### src/rtl/load_use_stall_unit.sv
// rtl/load_use_stall_unit.sv - load-use RAW hazard stall unit
//
// Purpose:
//   Sits between the IF/ID and ID/RF pipeline registers. When the instruction
//   in IF/ID consumes the destination of a valid load that is currently in
//   ID/RF, the unit holds PC and IF/ID for LOAD_LAT cycles and injects
//   bubbles into ID/RF. A flush aborts a stall immediately. Stalled cycles
//   are counted in a saturating statistics counter.
//
// Ports:
//   clock           in   rising-edge clock
//   reset           in   asynchronous active-low reset
//   IF_ID_src1      in   source 1 register index of the IF/ID instruction
//   IF_ID_src2      in   source 2 register index of the IF/ID instruction
//   IF_ID_opcode    in   opcode of the IF/ID instruction
//   ID_RF_dest      in   destination register index of the ID/RF instruction
//   ID_RF_opcode    in   opcode of the ID/RF instruction
//   Valid_out_ID_RF in   ID/RF entry valid
//   flush           in   branch/redirect flush, aborts any stall
//   mux_enable      out  0 = select bubble into ID/RF
//   valid_in        out  0 = write valid=0 into ID/RF
//   enable          out  0 = hold PC and IF/ID
//   stall_active    out  1 while stalling
//   hazard_src      out  {src2 hit, src1 hit}, only in the detect cycle
//   stall_count     out  saturating count of stalled cycles

module load_use_stall_unit #(
  parameter int unsigned            REG_W       = 3,
  parameter int unsigned            OP_W        = 4,
  parameter logic [OP_W-1:0]        OPC_LW      = 4'b0100,
  parameter logic [2**OP_W-1:0]     SRC1_MASK   = 16'h0107,
  parameter logic [2**OP_W-1:0]     SRC2_MASK   = 16'h0107,
  parameter int unsigned            LOAD_LAT    = 1,
  parameter int unsigned            ZERO_REG_EN = 0,
  parameter int unsigned            CNT_W       = 16
) (
  input  logic             clock,
  input  logic             reset,
  input  logic [REG_W-1:0] IF_ID_src1,
  input  logic [REG_W-1:0] IF_ID_src2,
  input  logic [OP_W-1:0]  IF_ID_opcode,
  input  logic [REG_W-1:0] ID_RF_dest,
  input  logic [OP_W-1:0]  ID_RF_opcode,
  input  logic             Valid_out_ID_RF,
  input  logic             flush,
  output logic             mux_enable,
  output logic             valid_in,
  output logic             enable,
  output logic             stall_active,
  output logic [1:0]       hazard_src,
  output logic [CNT_W-1:0] stall_count
);

  if (LOAD_LAT < 1 || LOAD_LAT > 7) begin : g_bad_load_lat
    $error("load_use_stall_unit: LOAD_LAT must be within 1..7");
  end

  // Cycles remaining after the detect cycle; only meaningful when LOAD_LAT > 1.
  localparam logic [2:0] LAT_M1     = 3'(LOAD_LAT - 1);
  localparam bit         MULTI_LAT  = (LOAD_LAT > 1);
  localparam bit         ZERO_SUPPR = (ZERO_REG_EN != 0);

  typedef enum logic {
    IDLE  = 1'b0,
    STALL = 1'b1
  } state_t;

  state_t     state;
  state_t     state_nxt;
  logic [2:0] cnt;
  logic [2:0] cnt_nxt;

  logic dest_ok;
  logic hit1;
  logic hit2;
  logic load_in_rf;
  logic hazard;
  logic stall;

  // Hazard detection. Reset gates the hazard so the outputs go inactive the
  // instant reset is asserted, without waiting for the state register.
  always_comb begin
    dest_ok    = ZERO_SUPPR ? (ID_RF_dest != '0) : 1'b1;
    hit1       = (IF_ID_src1 == ID_RF_dest) && SRC1_MASK[IF_ID_opcode] && dest_ok;
    hit2       = (IF_ID_src2 == ID_RF_dest) && SRC2_MASK[IF_ID_opcode] && dest_ok;
    load_in_rf = (ID_RF_opcode == OPC_LW) && Valid_out_ID_RF;
    hazard     = reset && load_in_rf && (hit1 || hit2) && !flush && (state == IDLE);
  end

  // Next-state logic. A single-cycle latency never leaves IDLE: the bubble
  // written into ID/RF during the detect cycle removes the load, so the
  // following cycle cannot re-hit on the same instruction pair.
  always_comb begin
    state_nxt = state;
    cnt_nxt   = cnt;
    stall     = 1'b0;
    case (state)
      IDLE: begin
        stall = hazard;
        if (hazard && MULTI_LAT) begin
          state_nxt = STALL;
          cnt_nxt   = LAT_M1;
        end
      end
      STALL: begin
        stall = !flush;
        if (flush || (cnt == 3'd1)) begin
          state_nxt = IDLE;
          cnt_nxt   = 3'd0;
        end else begin
          cnt_nxt = cnt - 3'd1;
        end
      end
      default: begin
        state_nxt = IDLE;
        cnt_nxt   = 3'd0;
      end
    endcase
    if (!reset) begin
      stall = 1'b0;
    end
  end

  always_ff @(posedge clock or negedge reset) begin
    if (!reset) begin
      state <= IDLE;
      cnt   <= 3'd0;
    end else begin
      state <= state_nxt;
      cnt   <= cnt_nxt;
    end
  end

  // Statistics counter saturates at all-ones so long runs never wrap to zero.
  always_ff @(posedge clock or negedge reset) begin
    if (!reset) begin
      stall_count <= '0;
    end else if (stall && (stall_count != '1)) begin
      stall_count <= stall_count + CNT_W'(1);
    end
  end

  always_comb begin
    mux_enable   = !stall;
    valid_in     = !stall;
    enable       = !stall;
    stall_active = stall;
    hazard_src   = hazard ? {hit2, hit1} : 2'b00;
  end

endmodule

### config.mk
export PLATFORM = ihp-sg13g2
export DESIGN_NAME = load_use_stall_unit
export DESIGN_NICKNAME = d
export VERILOG_FILES = /design/src/rtl/load_use_stall_unit.sv
export SDC_FILE = /design/constraint.sdc
export NUM_CORES = 1
export LEC_CHECK = 0
export BUFFER_PORTS_ARGS = -buffer_cell sg13g2_buf_4
export CAP_MARGIN = 0
export CORE_AREA = 18 18 81 84
export DETAILED_ROUTE_END_ITERATION = 10
export DIE_AREA = 0 0 99 102
export PLACE_DENSITY = 0.79
export SLEW_MARGIN = 15
export SYNTH_ARGS = -nofsm -noshare
export SYNTH_HDL_FRONTEND = slang
export SYNTH_SLANG_ARGS = --single-unit
### constraint.sdc
create_clock -name clock -period 2.95 [get_ports clock]
set_clock_uncertainty 0.05 [all_clocks]
set_input_delay 0.59 -clock clock [delete_from_list [all_inputs] [get_ports clock]]
set_output_delay 0.59 -clock clock [all_outputs]
set_load 0.03 [all_outputs]
==> results of run 1 <==
## through the flow
stage                     setup slack (ps)  area, um2  power, mW  hold slack [ps]  instances
after floorplan                        882       1920      0.373              218        106
after global placement                 860       2530      0.394              232        148
after detailed placement               794       2530      0.394              245        148
after CTS                              786       2570      0.479              261        153
after global routing                   711       2570      0.494              279        153
final                                  782       2570      0.476              256        153
## critical path: cells and delay by family
family,cells,cell delay [ps]
and+or+nand+nor,3,470
buffers and inverters,3,300
AOI/OAI and AO/OA,1,180
## placed cells by master, fill, tap and decap left out
master           count
sg13g2_buf_4        42
sg13g2_dfrbpq_1     20
sg13g2_xnor2_1      11
sg13g2_nand2_1       8
sg13g2_xor2_1        8
sg13g2_o21ai_1       6
sg13g2_nor2_1        5
sg13g2_and2_1        5
sg13g2_nand4_1       5
sg13g2_nand3_1       5
sg13g2_buf_2         5
sg13g2_and4_1        4
sg13g2_a21oi_1       4
sg13g2_nand2b_1      4
sg13g2_nor2b_1       3
sg13g2_nor3_1        3
sg13g2_inv_1         3
sg13g2_and4_2        2
sg13g2_nor3_2        2
sg13g2_mux2_1        2
sg13g2_buf_1         2
sg13g2_and3_1        1
sg13g2_or2_1         1
sg13g2_a21oi_2       1
sg13g2_nand3b_1      1
## layer usage
| metal | up-vias | global-route usage (%) | routed length (um) |
|---|---|---|---|
| Metal1 | 474 | - | - |
| Metal2 | 369 | 15.0 | 2080 |
| Metal3 | 12 | 8.99 | 1700 |
| Metal4 | 0 | 0.235 | 50 |
| Metal5 | - | 0 | 0 |
## registers in the layout, summed over array words and instances (netlist names)
name / flops
cnt: 3
stall_count: 16
state: 1
## kinds of logic after synthesis
group	Yosys count	share of synthesized area (%)
and+or+nand+nor	49	25.5
buffers and inverters	5	1.61
AOI/OAI and AO/OA	11	5.49
muxes	2	1.89
DFF	20	51.1
xor gates and xnor gates	19	14.4
## report_power, final
group	total (mW)	switching [mW]	internal, mW
logic	0.0310	0.0122	0.0188
registers	0.357	0.000436	0.357
clock network	0.0872	0.0534	0.0336
## worst min path at each step
stage	start	endpoint	slack (ps)	cells after the start
final	stall_count[10]	stall_count[10]	260	1
after global routing	stall_count[10]	stall_count[10]	280	1
after CTS	stall_count[10]	stall_count[10]	260	1
after detailed placement	stall_count[10]	stall_count[10]	250	1
after global placement	cnt[2]	cnt[2]	230	2
after floorplan	cnt[2]	cnt[2]	220	2
## area by class of cell
cell class	count	area [um2]
fill	191	1440
sequential	20	980
multi-input combinational	81	905
timing repair buffer	44	624
clock buffer	5	45.4
inverter	3	16.3
==> metrics.md, run 1 <==
| Metric | Value |
|---|---|
| R2r endpoint | `stall_count[10]` |
| Floorplan row count | `17` |
| Wire length of the first global-routing pass | `6.30 mm` |
| Max_cap viols | `0` |
| Post-CTS Setup Inserts | `0` |
| Buffer type at the clock tree root | `sg13g2_buf_2` |
| Number of clock sinks | `20` |
| Clock insertion delay at the later pin of the skew report | `190 ps` |
| CTS tree | `done` |
| Number of global-route vias before repair | `946` |
| I/O Buffers | `42` |
| Syn Area/Cell | `18.1 um2` |
| Iteration-0 DRC Markers | `46` |
| Result of the run | `complete, no violations` |
| Final min period | `2170 ps` |
| Crit path top cell by count | `sg13g2_buf_4` |
| Num CTS Buffers | `5` |
| Max VDD drop | `1.70 mV` |
| Final wirelength | `3.84 mm` |
| Cell with the most instances after synthesis | `sg13g2_dfrbpq_1` |
| Top cells by count, synth | `20 x sg13g2_dfrbpq_1, 11 x sg13g2_xnor2_1, 8 x sg13g2_nand2_1, 8 x sg13g2_xor2_1, 6 x sg13g2_o21ai_1` |
| Library cells used by synthesis | `23` |
| Clock transition at the register clock pins on the worst setup and hold paths after CTS | `60 ps` |
| Flip-flop and latch count after synthesis | `20` |
| Critical register-to-register path startpoint | `stall_count[1]` |
| Number of levels the H-tree was split into | `2` |
| Initial core utilization | `47.8%` |
| Core Footprint | `0.00401 mm2` |
| Max-fanout violation count | `0` |
| Count of TritonRoute iterations in the first routing pass | `4` |
| Number of antenna violations at the first check in global routing | `0` |
| Post-DRT Antenna Nets | `0` |
| Layout overhead on the synthesized area | `34.2%` |
| Worst hold path type | `flop to flop` |
| N_taps | `0` |
| Clock Tree Buf Depth | `2` |
| Data arrival time at the worst-slack endpoint | `1530 ps` |
| Delay of the slowest cell on the worst path | `210 ps` |
| Post-detailed-placement half-perimeter wirelength | `3.20 mm` |
| Critical path cell sequence | `buf_4 > nor2b_1 > and4_1 > and2_1 > a21oi_1 > inv_1 > buf_4` |
| Leakage Power | `112 nW` |
| Number of vias per cell | `5.59` |
| Worst-path fanout max | `8` |
| Gr ovfl total | `0` |
| Number of cell instances on the worst register-to-register path | `6` |
| Weighted congestion at the end of routability-driven global placement | `0.594` |
| Worst setup startpoint | `reset` |
| Count of unresolved DRC violations after routing | `0` |
| Total standard cell area after synthesis | `0.00192 mm2` |
| Sequential element share of the synthesized area | `51.1%` |
| Synth top area share | `51.1%` |
| Kind of critical path | `input pin to primary output` |
| Kind of launch point of the worst setup path | `input pin` |
| Height of the die | `102 um` |
| Accumulated negative setup slack | `0 ps` |
| Setup slack of the most critical reg-to-reg path | `1530 ps` |
| Fraction of final layout cells with drive strength greater than 1 | `34.0%` |
| Final Slew Violations | `0` |
| GRT Total Usage | `5.89%` |
| Area contributors post-synth | `sg13g2_dfrbpq_1 51%, sg13g2_xnor2_1 8.3%, sg13g2_xor2_1 6.1%` |
| Diodes inserted | `0` |
| Post-DR wirelength/cell | `25.1 um` |
| Count of endpoints failing setup in the final report | `0` |
| Floorplan die area | `0.0101 mm2` |
| Cts-stage hold buffer count | `0` |
| Number of nets in the layout | `176` |
| Worst slew margin relative to its limit | `89.3%` |
| Chip width | `99 um` |
| P per Cell Area | `185 mW/mm2` |
| Critical path capture point type | `primary output` |
| Achievable frequency | `461 MHz` |
| Maximum number of pins on one net before global-route repair | `9` |
| Unrepaired setup endpoints after global routing | `no` |
| Master of the slowest instance on the critical path | `sg13g2_and4_1` |
| Total of warnings raised by yosys | `1` |
| Number of top-level pins | `43` |
| Count of vias placed by the detailed router | `855` |
| Total of cells resized after clock tree synthesis | `0` |
| Final number of hold-violating endpoints | `0` |
| Synthesized instance count | `106` |
| Worst path required time | `2310 ps` |
| Nets in the synthesized netlist | `127` |
| Slew of the pin with the lowest slew margin | `268 ps` |
| Critical path destination | `stall_active` |
| Main synth FF type | `sg13g2_dfrbpq_1` |
| Fin util | `64.1%` |
| Cell type contributing the most total cell area after synthesis | `sg13g2_dfrbpq_1` |
| Share of the cycle needed by the critical path after routing | `73.5%` |
Note: power is estimated with default switching activity, not from simulation.
==> inputs of run 2 (changes only) <==
==> constraint.sdc (replaced) <==
create_clock -name clock -period 2 [get_ports clock]
set_clock_uncertainty 0.05 [all_clocks]
set_input_delay 0.4 -clock clock [delete_from_list [all_inputs] [get_ports clock]]
set_output_delay 0.4 -clock clock [all_outputs]
set_load 0.03 [all_outputs]
==> run 2 against run 1 <==
Compared with the run above:
- critical path depth is the same
- critical path type unchanged
- global-route usage down 0.14 points
- sequential power increased by 48%
- worst setup slack worse by 510 ps
==> metrics.md, run 2 (same netlist as run 1, synthesis figures left out) <==
| Metric | Value |
|---|---|
| Result of the run | `complete, no violations` |
| Total of cells resized after clock tree synthesis | `0` |
| P per Cell Area | `273 mW/mm2` |
| Most frequent standard cell in the layout excluding fill and tap cells | `sg13g2_buf_4` |
| Maximum number of pins on one net before global-route repair | `9` |
| Pwr Total | `705 uW` |
| Biggest registers after layout | `stall_count: 16 flops, cnt: 3 flops, state: 1 flops` |
| Initial core utilization | `47.8%` |
| Final min period | `1720 ps` |
| Accumulated negative setup slack | `0 ps` |
| Data arrival time at the worst-slack endpoint | `1270 ps` |
| Critical path cell sequence | `buf_4 > nor2b_1 > and4_1 > and2_1 > a21oi_1 > inv_1 > buf_4` |
| I/O Buffers | `42` |
| Final number of hold-violating endpoints | `0` |
| Floorplan die area | `0.0101 mm2` |
| Minimum hold slack | `246 ps` |
| Post-Place Setup Slack | `285 ps` |
| Top reg by flops | `stall_count` |
| Number of top-level pins | `43` |
| Num CTS Buffers | `5` |
| Setup slack of the most critical reg-to-reg path | `600 ps` |
| R2r endpoint | `stall_count[10]` |
| Worst hold path type | `flop to flop` |
| Wire length of the first global-routing pass | `6.20 mm` |
| Slew of the pin with the lowest slew margin | `280 ps` |
| Cts-stage hold buffer count | `0` |
| Floorplan row count | `17` |
| N_taps | `0` |
| Crit path top cell by count | `sg13g2_buf_4` |
| Critical path capture point type | `primary output` |
| Routed length on Metal4 | `43 um` |
| Share of the cycle needed by the critical path after routing | `86.2%` |
| Clock insertion delay at the later pin of the skew report | `200 ps` |
| CTS tree | `done` |
| Post-place instance area | `0.00253 mm2` |
| Number of global-route vias before repair | `862` |
| Number of levels the H-tree was split into | `2` |
| Max_cap viols | `0` |
| Count of unresolved DRC violations after routing | `0` |
| Number of placed instances with taps included | `149` |
| Final instance area | `0.00258 mm2` |
| Clock transition at the register clock pins on the worst setup and hold paths after CTS | `50 ps` |
| Chip width | `99 um` |
| Fin util | `64.3%` |
| Master of the slowest instance on the critical path | `sg13g2_and4_1` |
| Post-DRT Antenna Nets | `0` |
| Number of antenna violations at the first check in global routing | `0` |
| Height of the die | `102 um` |
| Post-detailed-placement half-perimeter wirelength | `3.15 mm` |
| Critical register-to-register path startpoint | `stall_count[1]` |
| Detail Route Metal3 WL | `1.67 mm` |
| Post-DR wirelength/cell | `24.4 um` |
| Final wirelength | `3.77 mm` |
| GRT Total Usage | `5.76%` |
| Number of nets in the layout | `177` |
| Commonest cells after routing, fill and taps aside | `42 x sg13g2_buf_4, 20 x sg13g2_dfrbpq_1, 11 x sg13g2_xnor2_1` |
| CP top delay family | `simple AND/OR/NAND/NOR gates` |
| Buffer type at the clock tree root | `sg13g2_buf_2` |
| Delay of the slowest cell on the worst path | `190 ps` |
| Weighted congestion at the end of routability-driven global placement | `0.589` |
| Number of cell instances on the worst register-to-register path | `6` |
| Flip-flop count of the largest register after layout | `16` |
| Achievable frequency | `580 MHz` |
| Leakage Power | `110 nW` |
| Final Slew Violations | `0` |
| WHS Path Cells | `2` |
| Startpoint of the worst hold path | `cnt[2]` |
| Count of vias placed by the detailed router | `849` |
| Diodes inserted | `0` |
| Iteration-0 DRC Markers | `47` |
| Metal2 Routed Length | `2.05 mm` |
| Worst path bufs/invs | `3` |
| Unrepaired setup endpoints after global routing | `no` |
| Worst slew margin relative to its limit | `88.8%` |
| Max-fanout violation count | `0` |
| Final setup slack of the worst path | `276 ps` |
| Post-CTS Setup Inserts | `0` |
| Clock Tree Buf Depth | `2` |
| Max VDD drop | `1.38 mV` |
| Count of endpoints failing setup in the final report | `0` |
| Worst path required time | `1550 ps` |
| Core Footprint | `0.00401 mm2` |
| Kind of critical path | `input pin to primary output` |
| Min-Delay Endpoint | `cnt[2]` |
| Fraction of final layout cells with drive strength greater than 1 | `33.8%` |
| Gr ovfl total | `0` |
| Final instance count without filler cells | `154` |
| Number of vias per cell | `5.51` |
| Number of clock sinks | `20` |
| Kind of launch point of the worst setup path | `input pin` |
| Worst-path fanout max | `7` |
| Layout overhead on the synthesized area | `34.6%` |
| Count of TritonRoute iterations in the first routing pass | `4` |
run 2: per-layer routing:
layer / GRT usage, % / part of all wire [%] / up-vias
Metal1: - / - / 476
Metal2: 15.5 / 54 / 363
Metal3: 8.29 / 44 / 10
Metal4: 0 / 1.1 / 0
Metal5: 0 / 0 / -
run 2: tightest hold or removal path, cell delays in order, from the launching register on:
cell             delay (ps)
sg13g2_dfrbpq_1         190
sg13g2_nand2b_1          40
sg13g2_o21ai_1           40
run 2: worst max path at each step:
| stage | slack (ps) | cells after the start | end | start |
|---|---|---|---|---|
| floorplan | 310 | 5 | stall_active | reset |
| global placement | 320 | 7 | stall_active | reset |
| detailed placement | 280 | 7 | stall_active | reset |
| CTS | 280 | 7 | stall_active | reset |
| global route | 190 | 7 | stall_active | reset |
| finish | 280 | 7 | stall_active | reset |
run 2: layout make-up:
cell class	count	area, um2
Multi-Input combinational cell	81	905
Sequential cell	20	980
Fill cell	197	1430
Inverter	3	16.3
Timing Repair Buffer	45	631
Clock buffer	5	45.4
run 2: power breakdown:
part / switching (mW) / total [mW] / internal [mW]
logic: 0.0184 / 0.0463 / 0.0280
clock network: 0.0815 / 0.131 / 0.0497
registers: 0.000659 / 0.527 / 0.526
total: 0.101 / 0.705 / 0.604
==> inputs of run 3 (changes only) <==
--- a/config.mk
+++ b/config.mk
@@ -10,7 +10,7 @@
 export CORE_AREA = 18 18 81 84
 export DETAILED_ROUTE_END_ITERATION = 10
 export DIE_AREA = 0 0 99 102
-export PLACE_DENSITY = 0.79
+export PLACE_DENSITY = 0.76
 export SLEW_MARGIN = 15
 export SYNTH_ARGS = -nofsm -noshare
 export SYNTH_HDL_FRONTEND = slang
==> run 3 against run 2 <==
Compared with the run above:
- flip-flop and latch count is the same
- fmax shrank 0.68%
- combinational power is 0.9% lower
- clock power fell by 4%
- sequential share of layout area stayed put
- critical endpoint unchanged
- utilization unchanged
- sequential power about the same
- critical path depth stayed put
- largest power group unchanged
- final area stayed put
- register-to-register slack worse by 70 ps
==> metrics.md, run 3 (same netlist as run 1, synthesis figures left out) <==
| Metric | Value |
|---|---|
| Post-detailed-placement half-perimeter wirelength | `3.14 mm` |
| Clock insertion delay at the later pin of the skew report | `190 ps` |
| Critical path capture point type | `primary output` |
| Final wirelength | `3.75 mm` |
| GRT Total Usage | `5.58%` |
| Iteration-0 DRC Markers | `27` |
| Chip width | `99 um` |
| Max_cap viols | `0` |
| Number of clock sinks | `20` |
| Final number of hold-violating endpoints | `0` |
| Worst-path fanout max | `7` |
| WHS Path Cells | `2` |
| Total of cells resized after clock tree synthesis | `0` |
| Final Slew Violations | `0` |
| Buffer type at the clock tree root | `sg13g2_buf_2` |
| Number of levels the H-tree was split into | `2` |
| Number of cell instances on the worst register-to-register path | `6` |
| Diodes inserted | `0` |
| Top reg by flops | `stall_count` |
| Layout overhead on the synthesized area | `34.6%` |
| Clock Tree Buf Depth | `2` |
| Biggest registers after layout | `stall_count: 16 flops, cnt: 3 flops, state: 1 flops` |
| Setup slack of the most critical reg-to-reg path | `530 ps` |
| Startpoint of the worst hold path | `cnt[2]` |
| N_taps | `0` |
| Result of the run | `complete, no violations` |
| I/O Buffers | `42` |
| Count of TritonRoute iterations in the first routing pass | `4` |
| Max-fanout violation count | `0` |
| Core Footprint | `0.00401 mm2` |
| Height of the die | `102 um` |
| Worst path required time | `1550 ps` |
| CTS tree | `done` |
| Post-DR wirelength/cell | `24.3 um` |
| Worst slew margin relative to its limit | `89.1%` |
| Floorplan die area | `0.0101 mm2` |
| Wire length of the first global-routing pass | `5.88 mm` |
| Unrepaired setup endpoints after global routing | `no` |
| Achievable frequency | `576 MHz` |
| Num CTS Buffers | `5` |
| Max VDD drop | `3.12 mV` |
| Post-DRT Antenna Nets | `0` |
| Weighted congestion at the end of routability-driven global placement | `0.544` |
| Number of antenna violations at the first check in global routing | `0` |
| Worst setup startpoint | `reset` |
| Number of global-route vias before repair | `908` |
| Maximum number of pins on one net before global-route repair | `8` |
| Floorplan row count | `17` |
| Critical register-to-register path startpoint | `stall_count[1]` |
| Cts-stage hold buffer count | `0` |
| Most frequent standard cell in the layout excluding fill and tap cells | `sg13g2_buf_4` |
| Worst hold path type | `flop to flop` |
| Final min period | `1740 ps` |
| Flip-flop count of the largest register after layout | `16` |
| Accumulated negative setup slack | `0 ps` |
| Minimum hold slack | `249 ps` |
| Post-CTS Setup Inserts | `0` |
| Commonest cells after routing, fill and taps aside | `42 x sg13g2_buf_4, 20 x sg13g2_dfrbpq_1, 11 x sg13g2_xnor2_1` |
| Share of the cycle needed by the critical path after routing | `86.8%` |
| Number of nets in the layout | `177` |
| Fraction of final layout cells with drive strength greater than 1 | `33.8%` |
| Data arrival time at the worst-slack endpoint | `1290 ps` |
| Number of top-level pins | `43` |
| P per Cell Area | `271 mW/mm2` |
| Number of vias per cell | `5.62` |
| Clock transition at the register clock pins on the worst setup and hold paths after CTS | `50 ps` |
| Kind of launch point of the worst setup path | `input pin` |
| Count of endpoints failing setup in the final report | `0` |
| Kind of critical path | `input pin to primary output` |
| Gr ovfl total | `0` |
| Count of unresolved DRC violations after routing | `0` |
| Leakage Power | `109 nW` |
| Count of vias placed by the detailed router | `865` |
| Initial core utilization | `47.8%` |
| Slew of the pin with the lowest slew margin | `272 ps` |
==> run 3: report_power, final <==
| part | internal (mW) | switching [mW] |
|---|---|---|
| registers | 0.527 | 0.000641 |
| logic | 0.0280 | 0.0179 |
| clock network | 0.0495 | 0.0759 |
==> run 3: metrics by stage <==
stage | utilization (%) | total power [mW] | setup slack, ps | instances | area (um2)
floorplan | - | 0.550 | 312 | 106 | 1920
global placement | 63.2 | 0.581 | 298 | 149 | 2530
detailed placement | 63.2 | 0.582 | 251 | 149 | 2530
CTS | 64.3 | 0.703 | 249 | 154 | 2580
global route | 64.3 | 0.724 | 183 | 154 | 2580
finish | 64.3 | 0.699 | 265 | 154 | 2580
==> run 3: path summary, 6_finish.rpt <==
kind	end
max	stall_active
min	cnt[2]
max reg2reg	stall_count[10]
min reg2reg	cnt[2]
max in group asynchronous	stall_count[5]
min in group asynchronous	stall_count[13]
==> run 3: worst max-delay path, stage by stage <==
cell and delay (ps):
sg13g2_buf_4 90, sg13g2_nor2b_1 120, sg13g2_and4_1 190, sg13g2_and2_1 120
sg13g2_a21oi_1 180, sg13g2_inv_1 70, sg13g2_buf_4 120
==> run 3: layout make-up <==
class / instances / area, um2
clock buffers: 5 / 45.4
fillers: 201 / 1430
inverters: 3 / 16.3
multi-input cells: 81 / 905
flip-flops and latches: 20 / 980
repair buffers: 45 / 631
==> run 3: per-layer routing <==
metal	GRT usage, %	up-vias	wire length [um]
Metal3	8.77	10	1660
Metal4	0	0	31
Metal5	0	-	0
Metal2	14.1	379	2060
Metal1	-	476	-
